File: config.mk
export PLATFORM = asap7
export DESIGN_NAME = mem_access_unit
export DESIGN_NICKNAME = d
export VERILOG_FILES = /design/src/rtl/mem_access_unit.sv
export SDC_FILE = /design/constraint.sdc
export NUM_CORES = 1
export LEC_CHECK = 0
export CORE_MARGIN = 2
export CORE_UTILIZATION = 55
export CORNER = TC
export DETAILED_ROUTE_END_ITERATION = 10
export DONT_BUFFER_PORTS = 1
export HOLD_SLACK_MARGIN = 12.0
export PLACE_DENSITY_LB_ADDON = 0.2
export SLEW_MARGIN = 20
export SYNTH_ARGS = -nofsm -noshare
export SYNTH_HDL_FRONTEND = slang
export SYNTH_SLANG_ARGS = --single-unit
File: constraint.sdc
# times in ps, capacitances in fF
create_clock -name clk -period 455 [get_ports clk]
set_input_delay 68.25 -clock clk [delete_from_list [all_inputs] [get_ports clk]]
set_output_delay 68.25 -clock clk [all_outputs]
set_load 1 [all_outputs]
File: src/rtl/mem_access_unit.sv
// Load/store unit with byte/halfword read-modify-write and sign/zero extension.
// Optional macro MISALIGN_TRAP_EN turns misaligned halfword/word accesses into faults.
module mem_access_unit #(
  parameter int ADDR_W = 32
) (
  input  logic              clk,
  input  logic              reset_n,
  input  logic              req_valid,
  output logic              req_ready,
  input  logic              is_load,
  input  logic              is_store,
  input  logic [2:0]        funct3,
  input  logic [ADDR_W-1:0] addr,
  input  logic [31:0]       store_data,
  output logic              done,
  output logic [31:0]       load_data,
  output logic              err,
  output logic [ADDR_W-1:0] mem_address,
  output logic [31:0]       mem_writeData,
  output logic              mem_memWrite,
  output logic              mem_memRead,
  input  logic [31:0]       mem_readData
);

  typedef enum logic [1:0] {IDLE, READ, WRITE, DONE} state_t;

  typedef struct packed {
    logic              is_load;
    logic              is_store;
    logic [2:0]        funct3;
    logic [ADDR_W-1:0] addr;
    logic              bad;
  } req_t;

  state_t      state, nxt;
  req_t        rq;
  logic        acc, bad_in;
  logic [31:0] wdata_q, ld_q;

  function automatic logic [31:0] load_ext(input logic [31:0] w, input logic [2:0] f3,
                                           input logic [1:0] a);
    logic [7:0]  b;
    logic [15:0] h;
    b = 8'(w >> {a, 3'b000});
    h = a[1] ? w[31:16] : w[15:0];
    case (f3[1:0])
      2'b00:   return {{24{b[7] & ~f3[2]}}, b};
      2'b01:   return {{16{h[15] & ~f3[2]}}, h};
      default: return w;
    endcase
  endfunction

  function automatic logic [31:0] merge(input logic [31:0] w, input logic [31:0] d,
                                        input logic [2:0] f3, input logic [1:0] a);
    logic [31:0] r;
    r = w;
    case (f3[1:0])
      2'b00:   r[{a, 3'b000} +: 8] = d[7:0];
      2'b01:   if (a[1]) r[31:16] = d[15:0]; else r[15:0] = d[15:0];
      default: r = d;
    endcase
    return r;
  endfunction

  // Fault decode happens once, on the live request, and travels with it.
  always_comb begin
    bad_in = 1'b0;
    case (funct3)
      3'b000, 3'b001, 3'b010: bad_in = 1'b0;
      3'b100, 3'b101:         bad_in = is_store;
      default:                bad_in = 1'b1;
    endcase
    if (is_load == is_store) bad_in = 1'b1;
`ifdef MISALIGN_TRAP_EN
    if (funct3[1:0] == 2'b01 && addr[0])          bad_in = 1'b1;
    if (funct3[1:0] == 2'b10 && addr[1:0] != 2'b00) bad_in = 1'b1;
`endif
  end

  assign acc = req_valid && (state == IDLE);

  always_ff @(posedge clk or negedge reset_n)
    if (!reset_n) state <= IDLE;
    else          state <= nxt;

  always_comb begin
    nxt = state;
    case (state)
      IDLE:  if (req_valid) begin
               if (bad_in)                     nxt = DONE;
               else if (is_load)               nxt = READ;
               else if (funct3 == 3'b010)      nxt = WRITE;
               else                            nxt = READ;
             end
      READ:  nxt = rq.is_load ? DONE : WRITE;
      WRITE: nxt = DONE;
      DONE:  nxt = IDLE;
      default: nxt = IDLE;
    endcase
  end

  always_comb begin
    req_ready    = (state == IDLE);
    mem_memRead  = (state == READ);
    mem_memWrite = (state == WRITE);
    done         = (state == DONE);
    err          = done && rq.bad;
  end

  always_ff @(posedge clk or negedge reset_n)
    if (!reset_n)  rq <= '0;
    else if (acc)  rq <= '{is_load: is_load, is_store: is_store, funct3: funct3,
                           addr: addr, bad: bad_in};

  // Sub-word stores reuse the write-data register to hold the merged word.
  always_ff @(posedge clk or negedge reset_n)
    if (!reset_n)
      wdata_q <= '0;
    else if (acc)
      wdata_q <= store_data;
    else if (state == READ && !rq.is_load)
      wdata_q <= merge(mem_readData, wdata_q, rq.funct3, rq.addr[1:0]);

  always_ff @(posedge clk or negedge reset_n)
    if (!reset_n)                         ld_q <= '0;
    else if (state == READ && rq.is_load) ld_q <= load_ext(mem_readData, rq.funct3, rq.addr[1:0]);

  // Held load result is masked to zero while a store completes.
  assign load_data     = (done && !rq.is_load) ? 32'h0 : ld_q;
  assign mem_address   = {rq.addr[ADDR_W-1:2], 2'b00};
  assign mem_writeData = wdata_q;

endmodule

==> flow_summary_export.csv, run 1 <==
group,metric,value,unit
run_status,status,"complete, no violations",
timing,skew,5.54,ps
yosys,ys_types,38,
yosys,avgSynthCellArea,0.139,µm²
drt,drtIter0Drc,221,
cts,numCtsBuffers,9,
floorplanning,die_w,16.9,µm
place,portBuffers,0,
yosys,synthArstFlopShare,100,%
cts,clock_sinks,103,
critical_path,cp.arrival,364,ps
timing,grt_setup_unrepaired,"false",
drt,vias_per_cell,7.78,
timing,period_share,94.9,%
min_path,hold-path-cell-count,3,
timing,worst_slack,23.1,ps
critical_path,worstSetupPathType,"reg2out",
floorplanning,num_rows,47,
yosys,synthCells,658,
floorplanning,die_h,16.9,µm
timing,fmax,2320,MHz
floorplanning,ios,205,
finish,layout_common_cells,"103 x DFFASRHQNx1, 103 x TIEHIx1, 93 x INVx1",
critical_path,worstPathRequired,387,ps
min_path,hold_path_end,"state[1]$_DFFE_PN0P_",
drt,num_vias,6835,
yosys,syn-cell-area,91.7,µm²
drt,drc_errors,0,
timing,setup_viol,0,
critical_path,crit_fanout,32,
cts,clkTransAtPathRegs,31,ps
place,gp_congestion,0.609,
critical_path,endpoint_kind,"output port",
critical_path,r2r-end,"mem_writeData[24]$_DFFE_PN0P_",
place,place_hpwl,1830,µm
pwr,ir_drop,3.31,mV
timing,drv_slew,0,
critical_path,ff2ff_setup_slack,104,ps
critical_path,worstSetupStartpointType,"flop",
cts,clkLatencyLatePin,68,ps
floorplanning,core,163,µm²
critical_path,reg2reg_depth,5,
yosys,ys.flop_type,"DFFASRHQNx1",
drt,dr.pass1.iters,3,
global_routing,grt_pass1_vias,5974,
drt,wire_per_inst,2.79,µm
timing,fin_tns_setup,0,ps
timing,worstMarginPinSlew,196,ps
finish,area_delta_synth_final,9.05,%
pwr,power_density,14800,nW/µm²
drt,postRouteWirelength,2450,µm
pwr,power.total,1480,µW
place,pre_cts_slack,101,ps
critical_path,timing.rr.start,"state[0]$_DFFE_PN0P_",
finish,diodes,0,
finish,nets,883,
drt,antenna_left,0,
cts,h-tree-depth,3,
cts,cts.path.max_buffers,2,
timing,relSlewSlack,38.7,%
min_path,min-delay-start,"req_valid",
cts,cts_root_buf,"BUFx4",
job,drv_cap,0,
yosys,seq_area_frac_synth,42.6,%
timing,fin_crit,432,ps
cts,cts_tree,"done",
floorplanning,dieArea,286,µm²
min_path,hold_class,"in2reg",
yosys,ys_ff_latch,103,
timing,final_hold_viol_count,0,
finish,drive_gt1_share,29.1,%
pwr,leakage,0.0626,µW
global_routing,grt_usage,9.98,%
floorplanning,start_util,56.2,%
global_routing,grt_pass1_wl,3520,µm
global_routing,overflow,0,
global_routing,grt_start_max_net_pins,104,
yosys,synth_warnings,1,
-- report_power, final --
part / switching [µW] / internal, µW / total (µW)
registers: 118 / 464 / 582
clock network: 90.7 / 58.8 / 149
logic: 423 / 324 / 747
-- logic make-up (layout without fill, tap and decap cells) --
group,count (synthesis),after routing,synth area share [%]
AO/OA/AOI/OAI,204,204,27.6
XOR/XNOR,1,1,0.175
buffers and inverters,172,195,12.3
flip-flops,103,103,42.6
other,2,105,0.0954
AND/OR/NAND/NOR,176,176,17.2
-- state kept, by name, summed over array words and instances (netlist names) --
signal	count
mem_address	30
ld_q	32
mem_writeData	32
state	2
rq	7
-- per-layer routing --
layer / vias up / global-route usage [%] / wire length, µm
M1: 2321 / - / -
M2: 3725 / 20.0 / 732
M3: 641 / 18.0 / 1070
M4: 146 / 6.24 / 437
M5: 2 / 5.33 / 205
M6: 0 / 0 / 0
M7: - / 0 / 0
-- worst max path at each step --
stage / start / endpoint / slack [ps] / cells after the start
2_1_floorplan: rq[33]$_DFFE_PN0P_ / mem_writeData[12]$_DFFE_PN0P_ / 176 / 7
3_3_place_gp: state[0]$_DFFE_PN0P_ / load_data[2] / 107 / 3
3_5_place_dp: state[0]$_DFFE_PN0P_ / load_data[11] / 101 / 3
4_1_cts: state[0]$_DFFE_PN0P_ / load_data[11] / 22 / 3
5_1_grt: state[0]$_DFFE_PN0P_ / load_data[3] / 7 / 3
6_report: state[0]$_DFFE_PN0P_ / load_data[10] / 23 / 3
-- critical path, stage by stage (launching register included) --
cell and delay, ps:
DFFASRHQNx1 106, NOR2x1 39, AND2x2 91, NOR2x1 36
-- timing repair --
action                     in CTS  in global routing
hold buffers                   51                 28
setup endpoints to repair       0                  0
setup buffers                   0                  0
hold endpoints to repair      153                 35
-- synthesized netlist by cell type, types with 5 or more instances --
cell type    count  area [µm²]
AND2x2          49        4.29
AO21x1          50        4.37
AO221x1          9        1.31
AO222x2          5       0.875
AOI21x1          9        1.05
AOI221x1        15        3.06
AOI22x1         32        4.67
BUFx2           57        4.16
BUFx3            7       0.612
BUFx6f           8        1.17
DFFASRHQNx1    103        39.0
INVx1           93        4.07
NAND2x1         55        4.81
NOR2x1          38        3.32
OA211x2         37        4.32
OA21x2          23        2.35
OAI21x1          9        1.05
OAI22x1          9        1.31
OR3x1           20        1.75
-- layout make-up --
cell class	instances	area [µm²]
Sequential cell	103	39.0
Tap cell	94	2.74
Inverter	94	4.16
Multi-Input combinational cell	381	41.3
Clock inverter	4	0.335
Clock buffer	12	1.37
Tie cell	105	4.59
Timing Repair Buffer	85	6.44
Fill cell	826	63.1
-- through the flow --
step                area [µm²]  hold slack [ps]  cells  utilization, %
floorplan                 96.2             47.1    761               -
global placement          92.4             50.0    783            56.7
detailed placement        92.4             50.0    783            56.7
CTS                       97.9             12.9    850            60.0
global route               100             12.0    878            61.3
finish                     100             15.2    878            61.3
No activity file was read; power rests on OpenSTA's default activity.
==> run 2: changes to the inputs <==
Clock period 455 ps to 550 ps, I/O delays scaled along.
==> flow_summary_export.csv, run 2 (synthesis gave the netlist of run 1 again) <==
group,metric,value,unit
run_status,status,"complete, no violations",
cts,clock_sinks,103,
floorplanning,die_w,16.9,µm
cts,cts_root_buf,"BUFx4",
timing,setup_viol,0,
global_routing,grt_use_m2,18.3,%
critical_path,crit_start,"state[0]$_DFFE_PN0P_",
job,drv_cap,0,
critical_path,cpMostUsedCell,"NOR2x1",
timing,period_share,80.8,%
floorplanning,start_util,56.2,%
critical_path,slowest_stage,"DFFASRHQNx1",
global_routing,grt_pass1_vias,5629,
critical_path,cp.arrival,362,ps
place,portBuffers,0,
cts,numCtsBuffers,9,
pwr,power.internal,711,µW
finish,nets,810,
pwr,switching_share,42.0,%
drt,dr.pass1.iters,4,
cts,cts_tree,"done",
cts,cts.path.max_buffers,2,
pwr,ir_drop,3.19,mV
cts,clkLatencyLatePin,67,ps
drt,drc_errors,0,
drt,vias_per_cell,7.99,
min_path,hold_class,"in2reg",
floorplanning,die_h,16.9,µm
finish,layout_common_cells,"103 x DFFASRHQNx1, 103 x TIEHIx1, 93 x INVx1",
place,dpl.cell_count,783,
finish,finalNonFillerCells,805,
floorplanning,num_rows,47,
timing,grt_setup_unrepaired,"false",
critical_path,endpoint_kind,"output port",
critical_path,path_cells,"NOR2x1 > AND2x2 > NOR2x1",
timing,fin_crit,444,ps
critical_path,ff2ff_setup_slack,159,ps
timing,fin_tns_setup,0,ps
floorplanning,ios,205,
critical_path,crit_fanout,32,
critical_path,worstSetupPathType,"reg2out",
global_routing,grt_start_max_net_pins,104,
global_routing,grt_util_m3,16.6,%
cts,cts_setup_buffers,0,
pwr,power_density,12900,nW/µm²
timing,holdWs,16.8,ps
floorplanning,dieArea,286,µm²
finish,fin_area,94.9,µm²
critical_path,worstSetupStartpointType,"flop",
pwr,power_switching,515,µW
pwr,leakage,0.0579,µW
critical_path,crit_path_end,"load_data[14]",
global_routing,grt_pass1_wl,3330,µm
critical_path,timing.rr.start,"rq[2]$_DFFE_PN0P_",
drt,drtIter0Drc,207,
min_path,hold-path-cell-count,2,
place,post_dp_cell_area,92.3,µm²
drt,antenna_left,0,
critical_path,worstPathRequired,468,ps
place,gp_congestion,0.613,
timing,skew,4.37,ps
cts,h-tree-depth,3,
finish,diodes,0,
place,place_hpwl,1830,µm
finish,drive_gt1_share,21.8,%
critical_path,critical_path.max_stage_delay,106,ps
floorplanning,core,163,µm²
critical_path,r2r-end,"mem_writeData[14]$_DFFE_PN0P_",
critical_path,reg2reg_depth,5,
timing,final_hold_viol_count,0,
timing,worstMarginPinSlew,196,ps
cts,clkTransAtPathRegs,28,ps
finish,area_delta_synth_final,3.50,%
pwr,pwr-share-seq,39.7,%
cts,cts_hold_buf,2,
timing,fmax,2250,MHz
global_routing,use_m4,7.00,%
drt,num_vias,6432,
global_routing,grt-busiest-layer,"M2",
global_routing,overflow,0,
drt,wire_per_inst,2.88,µm
global_routing,grt_usage,9.44,%
pwr,p_comb_share,49.1,%
pwr,pwr-share-clk,11.1,%
timing,drv_slew,0,
drt,postRouteWirelength,2320,µm
timing,relSlewSlack,38.6,%
==> run 2: how the worst min path moves through the flow <==
stage                                        from                             to
finish                           mem_readData[30]           ld_q[30]$_DFFE_PN0P_
global route                     mem_readData[26]           ld_q[26]$_DFFE_PN0P_
CTS                                     funct3[2]             rq[35]$_DFFE_PN0P_
detailed placement  mem_writeData[30]$_DFFE_PN0P_  mem_writeData[30]$_DFFE_PN0P_
global placement    mem_writeData[24]$_DFFE_PN0P_  mem_writeData[24]$_DFFE_PN0P_
floorplan           mem_writeData[24]$_DFFE_PN0P_  mem_writeData[24]$_DFFE_PN0P_
==> run 2: per-layer routing <==
metal | vias to the layer above | routed length [µm]
M7 | - | 0
M5 | 4 | 200
M3 | 594 | 980
M4 | 162 | 418
M1 | 2175 | -
M2 | 3497 | 717
M6 | 0 | 0
==> run 2: critical path: cells and delay by family (launching register included) <==
kind	cells	cell delay, ps
and+or+nand+nor	3	165
DFF	1	105
==> run 2: area by class of cell <==
class	instances	area [µm²]
Clock inverter	1	0.0729
Tie cell	105	4.59
Sequential cell	103	39.0
Clock buffer	15	1.92
Inverter	94	4.16
Fill cell	864	68.2
Timing Repair Buffer	12	1.06
Multi-Input combinational cell	381	41.3
Tap cell	94	2.74
==> run 2: power groups by stage <==
stage               Clock (µW)  Combinational, µW  Sequential (µW)
floorplan                    0                625              460
global placement             0                591              492
detailed placement           0                597              495
CTS                        138                604              487
global route               144                636              494
finish                     136                602              487
==> run 2: metrics by stage <==
step / total power (µW) / worst slack, ps / utilization (%)
finish: 1230 / 106 / 58.2
global route: 1270 / 86.0 / 58.2
global placement: 1080 / 179 / 56.6
detailed placement: 1090 / 168 / 56.6
floorplan: 1080 / 271 / -
CTS: 1230 / 102 / 58.0
==> run 3: changes to the inputs <==
Clock period 550 ps to 400 ps, I/O delays scaled along.
==> flow_summary_export.csv, run 3 (synthesis gave the netlist of run 1 again) <==
group,metric,value,unit
floorplanning,dieArea,286,µm²
critical_path,reg2reg_depth,6,
critical_path,slowest_stage,"DFFASRHQNx1",
global_routing,use_m4,5.58,%
timing,final_hold_viol_count,0,
cts,clock_sinks,103,
place,pre_cts_slack,60.6,ps
pwr,power.total,1740,µW
timing,grt_setup_unrepaired,"false",
cts,clkTransAtPathRegs,31,ps
place,place_hpwl,1850,µm
critical_path,endpoint_kind,"output port",
drt,m2_length,802,µm
place,post_dp_cell_area,93.2,µm²
timing,setup_viol,0,
cts,cts_root_buf,"BUFx4",
drt,postRouteWirelength,2550,µm
global_routing,grt-busiest-layer,"M2",
critical_path,timing.rr.start,"rq[33]$_DFFE_PN0P_",
floorplanning,die_w,16.9,µm
timing,fmax,2740,MHz
timing,worstMarginPinSlew,191,ps
cts,cts.path.max_buffers,2,
finish,fin_area,105,µm²
min_path,hold_class,"in2async",
global_routing,grt_pass1_vias,6304,
global_routing,grt_use_m2,21.3,%
drt,drtIter0Drc,167,
cts,numCtsBuffers,9,
global_routing,overflow,0,
timing,worst_slack,35.6,ps
critical_path,ff2ff_setup_slack,43,ps
timing,fin_tns_setup,0,ps
drt,num_vias,7074,
timing,fin_crit,364,ps
drt,wire_per_inst,2.70,µm
pwr,leakage,0.0689,µW
finish,layout_commonest_cell,"BUFx2",
floorplanning,core,163,µm²
run_status,status,"complete, no violations",
cts,cts_tree,"done",
critical_path,worstSetupPathType,"reg2out",
drt,antenna_left,0,
global_routing,grt_usage,10.3,%
pwr,power_density,16600,nW/µm²
cts,h-tree-depth,3,
drt,wl_m3,1140,µm
critical_path,critical_path.max_stage_delay,80,ps
cts,clkLatencyLatePin,67,ps
critical_path,cpMostUsedCell,"NOR2x1",
timing,drv_slew,0,
timing,skew,4.42,ps
finish,layout_common_cells,"136 x BUFx2, 103 x DFFASRHQNx1, 103 x TIEHIx1",
finish,drive_gt1_share,34.5,%
floorplanning,die_h,16.9,µm
drt,wl_m4,432,µm
drt,vias_per_cell,7.50,
floorplanning,num_rows,47,
critical_path,cp.arrival,304,ps
finish,area_delta_synth_final,14.6,%
critical_path,path_cells,"NOR2x1 > AND2x2 > BUFx6f > NOR2x1",
finish,nFillCells,829,
global_routing,grt_util_m3,19.2,%
critical_path,r2r-end,"mem_writeData[12]$_DFFE_PN0P_",
timing,period_share,91.1,%
drt,dr.pass1.iters,4,
place,gp_congestion,0.611,
critical_path,worstSetupStartpointType,"flop",
global_routing,grt_start_max_net_pins,104,
timing,relSlewSlack,40.3,%
critical_path,crit_family,"simple AND/OR/NAND/NOR gates",
finish,diodes,0,
finish,multi_input_area,41.3,µm²
finish,regArea,39.0,µm²
drt,drc_errors,0,
critical_path,crit_fanout,14,
floorplanning,ios,205,
pwr,ir_drop,4.25,mV
finish,nets,948,
critical_path,critPathBufInv,1,
floorplanning,start_util,56.2,%
job,drv_cap,0,
place,portBuffers,0,
critical_path,worstPathRequired,340,ps
global_routing,grt_pass1_wl,3650,µm
## run 3: cell types whose count changed in the layout (fill, tap and decap cells not counted)
cell | before | now
BUFx3 | 6 | 9
INVx3 | 1 | 2
BUFx10 | 2 | 1
BUFx6f | 0 | 5
INVx4 | 1 | 2
BUFx8 | 4 | 2
BUFx2 | 6 | 136
INVx5 | 0 | 1
## run 3: layout make-up
| class | count | share of cell area, % |
|---|---|---|
| Inverter | 94 | 3.96 |
| Sequential cell | 103 | 37.2 |
| Multi-Input combinational cell | 381 | 39.3 |
| Tie cell | 105 | 4.37 |
| Tap cell | 94 | 2.61 |
| Timing Repair Buffer | 150 | 11.0 |
| Clock inverter | 4 | 0.319 |
| Clock buffer | 12 | 1.30 |
## run 3: how the worst max path moves through the flow
| stage | endpoint | depth (start not counted) | slack [ps] | startpoint |
|---|---|---|---|---|
| floorplan | mem_writeData[12]$_DFFE_PN0P_ | 7 | 121 | rq[33]$_DFFE_PN0P_ |
| finish | load_data[15] | 4 | 36 | state[1]$_DFFE_PN0P_ |
| detailed placement | mem_writeData[10]$_DFFE_PN0P_ | 5 | 61 | state[0]$_DFFE_PN0P_ |
| CTS | load_data[15] | 4 | 7 | state[1]$_DFFE_PN0P_ |
| global route | load_data[15] | 4 | 21 | state[1]$_DFFE_PN0P_ |
| global placement | mem_writeData[10]$_DFFE_PN0P_ | 5 | 68 | state[0]$_DFFE_PN0P_ |
## run 3: power by group
part / switching (µW) / total [µW] / internal, µW
Combinational: 516 / 925 / 409
Clock: 103 / 170 / 66.9
Sequential: 120 / 648 / 528
## run 3: per-stage QoR
stage	util (%)	std cells	hold WS (ps)
after detailed placement	57.1	789	42.0
final	64.4	943	12.0
after global routing	64.4	943	12.0
after CTS	63.6	925	12.2
after global placement	57.1	789	41.9
after floorplan	-	761	38.8
## run 3: per-layer routing
metal | up-vias | share of wire [%]
M7 | - | 0
M6 | 0 | 0
M5 | 4 | 6.8
M4 | 146 | 17
M3 | 659 | 45
M2 | 3814 | 31
M1 | 2451 | -
## run 3: what timing repair did
action                                  in CTS  in global routing
setup buffers                                1                  1
endpoints found under the hold margin      195                 17
endpoints found under the setup margin      21                 21
hold buffers                               119                 17
## run 3: worst reg2reg max path, delay by kind of cell, from the launching register on
kind | cells | stage delay (ps)
and+or+nand+nor | 1 | 56
AOI/OAI and AO/OA | 3 | 121
DFF | 1 | 84
buffers and inverters | 2 | 76
